--- src/rtl/arbitro_sched.sv ---
// Strict-priority scheduler that drains the input VC FIFO bank one word per cycle and
// routes each word, through a one-deep stage register, to the output FIFO named by its
// class field.
module arbitro_sched #(
    parameter int unsigned FifoUnits = 4,
    parameter int unsigned WordSize  = 10,
    parameter int unsigned ClassBits = 2,
    parameter int unsigned CountW    = 8
) (
    input  logic                 clk_i,
    input  logic                 reset_ni,
    input  logic [FifoUnits-1:0] in_empty_i,
    input  logic [FifoUnits-1:0] out_almost_full_i,
    input  logic [WordSize-1:0]  fifo_data_in_i,
    output logic [FifoUnits-1:0] pop_o,
    output logic [FifoUnits-1:0] push_o,
    output logic [WordSize-1:0]  data_out_o,
    output logic                 valid_out_o,
    output logic [1:0]           state_out_o,
    output logic [CountW-1:0]    push_count_o
);

    localparam logic [1:0] StIdle   = 2'b00;
    localparam logic [1:0] StActive = 2'b01;
    localparam logic [1:0] StPause  = 2'b10;

    logic [1:0]           state_q, state_d;
    logic [WordSize-1:0]  data_q, data_d;
    logic                 valid_q, valid_d;
    logic [CountW-1:0]    count_q, count_d;
    logic [FifoUnits-1:0] grant_oh;
    logic                 stall;
    logic                 any_ne;
    logic [ClassBits-1:0] word_class;
    logic                 null_word;

    assign stall  = |out_almost_full_i;
    assign any_ne = ~&in_empty_i;

    // Lowest-index non-empty FIFO wins; re-evaluated every cycle, so no packet locking.
    always_comb begin
        logic found;
        grant_oh = '0;
        found    = 1'b0;
        for (int i = 0; i < int'(FifoUnits); i++) begin
            if (!in_empty_i[i] && !found) begin
                grant_oh[i] = 1'b1;
                found       = 1'b1;
            end
        end
    end

    // Pop gate uses the live stall so the pop drops in the same cycle almost_full rises.
    always_comb begin
        pop_o = '0;
        if (state_q == StActive && !stall) begin
            pop_o = grant_oh;
        end
    end

    // Next-state logic; stall has priority over new work in every state.
    always_comb begin
        state_d = state_q;
        unique case (state_q)
            StIdle:   state_d = stall ? StPause : (any_ne ? StActive : StIdle);
            StActive: state_d = stall ? StPause : (any_ne ? StActive : StIdle);
            StPause:  state_d = stall ? StPause : (any_ne ? StActive : StIdle);
            default:  state_d = StIdle;
        endcase
    end

    // Stage register capture: load on pop, otherwise hold data and clear valid.
    always_comb begin
        data_d  = data_q;
        valid_d = 1'b0;
        if (|pop_o) begin
            data_d  = fifo_data_in_i;
            valid_d = 1'b1;
        end
    end

    // Push decode; an all-zero word (class 0, payload 0) is a null word and is dropped.
    always_comb begin
        word_class = data_q[WordSize-1 -: ClassBits];
        null_word  = (data_q == '0);
        push_o     = '0;
        if (valid_q && !null_word) begin
            push_o = FifoUnits'(1) << word_class;
        end
    end

    // Push counter wraps naturally at its width.
    always_comb begin
        count_d = count_q + CountW'(|push_o);
    end

    // State, stage and counter registers.
    always_ff @(posedge clk_i or negedge reset_ni) begin
        if (!reset_ni) begin
            state_q <= StIdle;
            data_q  <= '0;
            valid_q <= 1'b0;
            count_q <= '0;
        end else begin
            state_q <= state_d;
            data_q  <= data_d;
            valid_q <= valid_d;
            count_q <= count_d;
        end
    end

    assign data_out_o   = data_q;
    assign valid_out_o  = valid_q;
    assign state_out_o  = state_q;
    assign push_count_o = count_q;

endmodule

--- config.mk ---
export PLATFORM = ihp-sg13g2
export DESIGN_NAME = arbitro_sched
export DESIGN_NICKNAME = d
export VERILOG_FILES = /design/src/rtl/arbitro_sched.sv
export SDC_FILE = /design/constraint.sdc
export NUM_CORES = 1
export LEC_CHECK = 0
export ABC_AREA = 1
export ABC_CLOCK_PERIOD_IN_PS = 1450
export BUFFER_PORTS_ARGS = -buffer_cell sg13g2_buf_1
export CAP_MARGIN = 20
export CORE_UTILIZATION = 36
export CTS_CLUSTER_SIZE = 4
export DETAILED_ROUTE_END_ITERATION = 8
export SKIP_CTS_REPAIR_TIMING = 1
export SYNTH_ARGS = -nofsm -noshare
export SYNTH_HDL_FRONTEND = slang
export SYNTH_SLANG_ARGS = --single-unit
export TNS_END_PERCENT = 20
--- constraint.sdc ---
create_clock -name clk_i -period 1.45 [get_ports clk_i]
set_input_delay 0.0725 -clock clk_i [delete_from_list [all_inputs] [get_ports clk_i]]
set_output_delay 0.0725 -clock clk_i [all_outputs]
set_load 0.02 [all_outputs]
==> results of run 1 <==
-- synthesized netlist by cell type, types with 2 or more instances --
library cell | instances | area [um^2]
a21oi_1 | 6 | 54.4
and2_1 | 2 | 18.1
dfrbpq_1 | 21 | 1030
inv_1 | 11 | 59.9
mux2_1 | 5 | 90.7
mux2_2 | 3 | 59.9
nand2_1 | 6 | 43.5
nand4_1 | 5 | 54.4
nor2_1 | 15 | 109
nor2b_1 | 3 | 27.2
nor3_1 | 7 | 63.5
xnor2_1 | 2 | 29.0
-- cells by family (layout without fill, tap and decap cells) --
group,Yosys count,count (layout),synth area share [%]
and+or+nand+nor,43,43,21.8
DFF,21,21,58.8
buffers and inverters,13,72,5.19
muxes,8,8,8.61
AOI/OAI and AO/OA,6,6,3.11
xor gates and xnor gates,3,3,2.49
-- cell type report --
type                       count  area [um^2]  share of cell area (%)
clock inverter                 3         16.3                   0.754
sequential                    21         1030                    47.5
timing repair buffer          52          377                    17.4
multi-input combinational     60          630                    29.1
inverter                      12         67.1                    3.10
clock buffer                   5         45.4                    2.10
-- critical path: stages, from the launching register on --
cell and delay (ns):
dfrbpq_1 0.22, nor2_1 0.07, nand3_1 0.05, nor2_1 0.04, nor3_1 0.18, nand4_1 0.22
nor2b_1 0.18, nand4_1 0.12, nand2_1 0.05
-- power by group --
part	total, W	internal (W)	switching, W
Sequential	0.000776	0.000773	0.00000305
Combinational	0.0000373	0.0000147	0.0000226
Clock	0.000200	0.0000750	0.000125
Total	0.00101	0.000863	0.000150
-- placed cells by master (no fill, tap or decap), types with 2 or more instances in the layout --
master / instances
buf_1: 52
dfrbpq_1: 21
nor2_1: 15
inv_1: 14
nor3_1: 7
nand2_1: 6
a21oi_1: 6
nand4_1: 5
mux2_1: 5
buf_2: 5
nor2b_1: 3
mux2_2: 3
and2_1: 2
xnor2_1: 2
-- state kept, by name, summed over array words and instances, names as in the netlist --
signal	count
push_count_o	8
valid_out_o	1
data_out_o	10
state_out_o	2
-- final timing paths --
check                                  endpoint  cells past startpoint
worst max-delay path            push_count_o[7]                      8
min in group asynchronous         data_out_o[9]                      1
worst max register to register  push_count_o[7]                      8
max in group asynchronous       push_count_o[5]                      2
worst min-delay path              data_out_o[8]                      3
worst min register to register   state_out_o[0]                      1
-- through the flow --
stage | hold WS (ns) | total power (W) | setup WS [ns] | area [um^2] | cells
after detailed placement | 0.256 | 0.000828 | 0.244 | 2100 | 145
after global placement | 0.253 | 0.000827 | 0.315 | 2100 | 145
after floorplan | 0.170 | 0.000801 | 0.360 | 1750 | 94
final | 0.0415 | 0.00101 | 0.198 | 2160 | 153
after CTS | 0.0403 | 0.00102 | 0.210 | 2160 | 153
after global routing | 0.0190 | 0.00105 | 0.0430 | 2160 | 153
-- routing by layer --
layer	wire length, um	up-vias
Metal4	61	0
Metal2	1880	363
Metal5	0	-
Metal1	-	446
Metal3	1640	13
==> results.md, run 1 <==
- The flow ran to the end, and the final reports show no timing, DRC or antenna violations.
- Entering global routing, the biggest net connects 9 pins.
- The synthesized area per cell is between 15 and 20 um^2.
- The number of CTS-inserted buffers is 5.
- The wire-length estimate of the detail-placed layout is 3060 um.
- The detail-routed via count per cell is about 5.4.
- The final routed DRC violation total is 0.
- At the worst endpoint, the arrival time is 1.34 ns.
- In the global route stage, Metal2 resource usage came out at 13.2%.
- The cell row count is 18.
- STA classifies the critical path startpoint as a flip-flop.
- The maximum vdd drop is ~2.8 mV.
- The total area inside the core boundary comes to 0.00470 mm^2.
- The flow inserted 0 tap cells.
- The maximum fanout along the worst path is 4.
- The layer flagged by global routing as most heavily used is Metal2.
- The sequential share of the synthesized area is between 50% and 60%.
- The clock period could shrink to 1.25 ns.
- The number of max-fanout violations in the final report is 0.
- The total number of nets in the final design is 172.
- The number of antenna violations at the first check in global routing came to 0.
- In the global route stage, Metal3 resource usage came out at 7.65%.
- In the global route stage, overall resource usage came out at 5.03%.
- The first global-routing pass estimated 5850 um of wire.
- The iteration count of the initial detailed-routing pass is 4.
- After clock tree synthesis, the clock-pin slew on the worst setup and hold paths is 0.06 ns.
- The overall via count from detail_route is 822.
- The CTS root buffer is buf_2.
- The TritonCTS sink count is 21.
- The initial utilization of the core area, before any placement, comes to 37.2%.
- The normalized max-slew margin is just over 90%.
- The number of antenna diodes in the final layout is 0.
- Global routing finished with a remaining overflow of 0.
- The detailed router finished its first iteration with 51 violations.
- Wires add up to 3580 um.
- Fill cells in the final layout number between 200 and 300.
- In this run the critical register-to-register path is launched from data_out_o[9].
- The floorplan step set the die width to 105 um.
- The critical path start-end classification is reg -> reg.
- The number of synthesis warnings is 1.
- The post-synthesis register bit count is 21.
- Setup repair after global routing left no endpoint under its margin.
- The path class of the lowest-slack min-delay path is in -> reg.
- The critical hold path startpoint is fifo_data_in_i[8].
- The post-synthesis instance total is 94.
- From synthesis to final layout, the design area changed by 23.8%.
- The area of the die is roughly 0.011 mm^2.
- The maximum frequency from static timing analysis is 799 MHz.
- The via count of the first global-routing pass came to 908.
- The average wire per cell in the routed design is 23.4 um.
- The number of nets still failing antenna checks after routing is 0.
- The total negative setup slack is 0 ns.
- The leakage power is 164 nW.
- The tool flagged a number of max-cap violations equal to 0.
- The synthesized netlist occupies a cell area of 0.00175 mm^2.
- The deepest clock path buffer count is 2.
- The final count of negative-setup-slack endpoints is 0.
- The clock reaches the later pin of the worst-skew pair after ~0.20 ns.
- For this design the ratio of total power to cell area is around 470 mW/mm^2.
- The I/O pin count is 49.
- The critical path capture point type is a flip-flop.
- The count of unique library cells instantiated by Yosys is 20.
- The routability congestion estimate from global placement is 0.540.
- The number of levels in the clock H-tree is 2.
- TritonCTS built the clock tree.
- The die is roughly 100 um tall.
- The fraction of layout cells with a size suffix above 1 is 7.19%.
- The final count of pins violating max slew came to 0.
- The commonest register cell after synthesis is dfrbpq_1.
- During placement, the flow inserted port buffers numbering 48.
- The final hold violation count is 0.
- The number of nets produced by synthesis is about 110.
- Global routing consumed, on the Metal4 layer, 0% of the routing resources.
- The beginning of the critical path is data_out_o[9].
- The data required time of the critical path is around 1.5 ns.
- Across the routed clock network, the largest skew measured is between 0.005 and 0.006 ns.
- Setup slack on the worst reg-to-reg path comes out at 0.20 ns.
- At the end of the flow the core is filled with cells to 46.0%.
- The worst path uses 86.4% of the clock period.
- For the pin with the worst max-slew slack, the measured transition is 0.224 ns.
(Power assumes the default switching activity.)
==> run 2: changes to the inputs <==
- ABC_AREA: 1 -> not set
==> run 2 against run 1 <==
First-iteration DRC count down 41%. Clock power decreased by 4%. Combinational power increased by 5%. Clock skew fell by 0.0015 ns. Cell area is 2.1% lower. Synthesized area decreased by 1.8%. Critical path type is now reg -> out. Wire length is 6.2% lower. Synthesized cell count decreased by 16%. Sequential share of layout area grew 1.0 points.
==> results.md, run 2 <==
- The I/O pin count is between 40 and 50.
- The iteration count of the initial detailed-routing pass is 4.
- The normalized max-slew margin is a little under 90%.
- The worst setup path is captured at a primary output.
- The final critical delay including setup and external delays is 1.25 ns.
- The data arrival time of the worst path is about 1.2 ns.
- Internal power comes to 0.000871 W.
- The initial utilization of the core area, before any placement, comes to 39.0%.
- The number of nets produced by synthesis is 99.
- Entering global routing, the biggest net connects 9 pins.
- The average wire per cell in the routed design is 24.7 um.
- Of the cells placed in the final design, the portion with a size suffix greater than 1 is 5.88%.
- After synthesis, the netlist uses 20 different library cells.
- The biggest area contributor in the post-synthesis netlist is dfrbpq_1.
- The clock insertion delay at the later pin of the skew report is 0.18 ns.
- The die is 104 um wide.
- In this run the static leakage power is 152 nW.
- The most common cell in the synthesized netlist is dfrbpq_1.
- The total number of nets in the final design is 155.
- Summed over all nets, the switching power comes to 0.000145 W.
- The worst setup path is of the reg -> out kind.
- The sequential share of the synthesized area is between 50% and 60%.
- Clock-pin slew was measured on the worst setup and hold paths at 0.06 ns.
- The number of antenna violations at the first check in global routing is 0.
- The run finished with clean final reports.
- The power share of the sequential group is approximately 77%.
- The final clock skew is slightly above 0.004 ns.
- The number of max-capacitance violations reported is 0.
- For this run, the top clock speed supported by timing is between 700 and 800 MHz.
- After the first detailed-routing iteration, the DRC count stood at 30.
- In the layout the commonest cells are buf_1 (52), dfrbpq_1 (21), inv_1 (9), mux2_1 (9), xnor2_1 (8).
- In this run, the combinational gates consume 3.9% of the power.
- Setup violations remaining at the end of the flow were counted as 0.
- By area the synthesized netlist is led by dfrbpq_1 (60%), mux2_1 (9.5%), xnor2_1 (6.8%).
- The measured slew at the worst slew-check pin is 0.288 ns.
- The TritonCTS clock tree is done.
- The repair_antennas step left the layout with diodes totalling 0.
- The synthesized design contains 21 register bits.
- Setup repair after global routing left no endpoint under its margin.
- The final worst setup slack is about 0.20 ns.
- After floorplanning, the core was divided into 17 placement rows.
- In the global route stage, overall resource usage came out at 4.59%.
- The via count of the first global-routing pass is 780.
- The maximum vdd drop is around 3.6 mV.
- The first global-routing pass estimated ~5400 um of wire.
- The area growth from synthesis to final layout is 23.3%.
- For the worst setup path, the data required time is 1.38 ns.
- The register with the most flip-flops in the layout has 10 of them.
- The count of placed standard cells including taps is 128.
- The TritonCTS sink count is 21.
- For this block, the via count after detailed routing is between 700 and 800.
- After global routing the overflow that remains totals 0.
- The tap cell count is 0.
- In the finished design, the share of the clock period the worst path needs comes to around 87%.
- The count of cells in the finished layout, fillers not included, comes to 136.
- The number of max-fanout violations in the final report is 0.
- For this run, the number of Yosys warnings is 1.
- The area of the core is 0.00441 mm^2.
- The commonest register cell after synthesis is dfrbpq_1.
- In this run switching power makes up about 14% of total power.
- The chip height is 104 um.
- The final hold violation count is 0.
- The total negative setup slack is 0 ns.
- The share of power burned in the clock network is a little under a fifth.
- The final count of pins violating max slew is 0.
- For this run, design rule violations remaining after detail routing come to 0.
- The count of buffers added on input and output ports is 48.
- Prior to clock tree synthesis, the placed netlist has a worst setup slack of 0.207 ns.
- The most common cell after layout, fill and taps aside is buf_1.
- Synthesis produced a netlist whose cell count is slightly below 80.
- The count of nets left with antenna violations once routing finished came out at 0.
- Dividing the detail-routed via count by the number of cells gives between 5 and 6.
- The number of CTS-inserted buffers is 5.
- The worst setup path is launched from a flip-flop.
- A synthesized cell averages 21.7 um^2.
- The maximum fanout along the worst path is 8.
- The wire-length estimate of the detail-placed layout is between 2000 and 3000 um.
- The area of the mapped netlist is 0.00172 mm^2.
- The tree is rooted in a buf_2.
- Power spread over the standard cell area amounts to 479 mW/mm^2.
- The die covers 0.0108 mm^2.
- The tightest min-delay check is of the in -> reg type.
- Summed over all layers, the routed wires come to between 3000 and 4000 um.
- Sorting the synthesized cells by how often they occur yields dfrbpq_1 (21), mux2_1 (9), xnor2_1 (8).
- No sink is reached through more buffers than the 2 on the longest clock path.
- The top-area cell type share of the netlist area is 59.9%.
- Routability-driven placement finished with a final weighted congestion of approximately 0.55.
- The clock tree synthesis step divided the H-tree into 2 levels.
- The minimum hold slack is 0.0722 ns.
[run 2: changes by cell type after synthesis, sizes merged, moves of 3 or more]
cell,delta
a21oi,-4
and3,+3
inv,-6
nand2,-5
nand3,+4
nor2,-13
nor2b,-3
xnor2,+6
[run 2: layer usage]
| metal | share of wire [%] | wire length, um | vias to the layer above | track usage, % |
|---|---|---|---|---|
| Metal3 | 44 | 1470 | 3 | 7.07 |
| Metal2 | 56 | 1870 | 306 | 11.9 |
| Metal5 | 0 | 0 | - | 0 |
| Metal4 | 0.30 | 10 | 0 | 0 |
| Metal1 | - | - | 407 | - |
[run 2: per-stage QoR]
step / power (W) / utilization, % / area (um^2)
after global routing: 0.00105 / 48.0 / 2120
after CTS: 0.00102 / 48.0 / 2120
after detailed placement: 0.000838 / 46.6 / 2060
after floorplan: 0.000812 / - / 1720
final: 0.00102 / 48.0 / 2120
after global placement: 0.000837 / 46.6 / 2060
[run 2: cell families after synthesis]
logic type      synth area share, %
buf+inv                        4.12
compound gates                 1.06
flops                          59.9
mux                            10.7
simple gates                   17.5
xor+xnor                       6.76
[run 2: critical path: stages, from the launching register on]
cell and delay [ns]:
dfrbpq_1 0.21, nor4_1 0.17, nand3_1 0.30, nand2_1 0.15
nor3_1 0.06, buf_1 0.12
[run 2: layout make-up]
| cell class | instances | area [um^2] |
|---|---|---|
| Fill cell | 259 | 2290 |
| Multi-Input combinational cell | 49 | 619 |
| Inverter | 6 | 32.7 |
| Sequential cell | 21 | 1030 |
| Clock inverter | 3 | 16.3 |
| Clock buffer | 5 | 45.4 |
| Timing Repair Buffer | 52 | 377 |
[run 2: worst paths after layout]
path | slack, ns | endpoint | start | cells after the start
worst min register to register | 0.29 | push_count_o[7] | push_count_o[7] | 1
worst max register to register | 0.35 | data_out_o[4] | state_out_o[0] | 4
max in group asynchronous | 0.99 | push_count_o[7] | reset_ni | 2
min in group asynchronous | 0.17 | data_out_o[2] | reset_ni | 1
worst max-delay path | 0.20 | push_o[0] | data_out_o[7] | 5
worst min-delay path | 0.07 | data_out_o[8] | fifo_data_in_i[8] | 2
[run 2: power by group through the flow]
stage | clock [W] | sequential, W | combinational (W)
after floorplan | 0 | 0.000801 | 0.0000112
after global placement | 0 | 0.000798 | 0.0000386
after detailed placement | 0 | 0.000798 | 0.0000399
after CTS | 0.000201 | 0.000783 | 0.0000400
after global routing | 0.000229 | 0.000781 | 0.0000440
final | 0.000193 | 0.000784 | 0.0000392
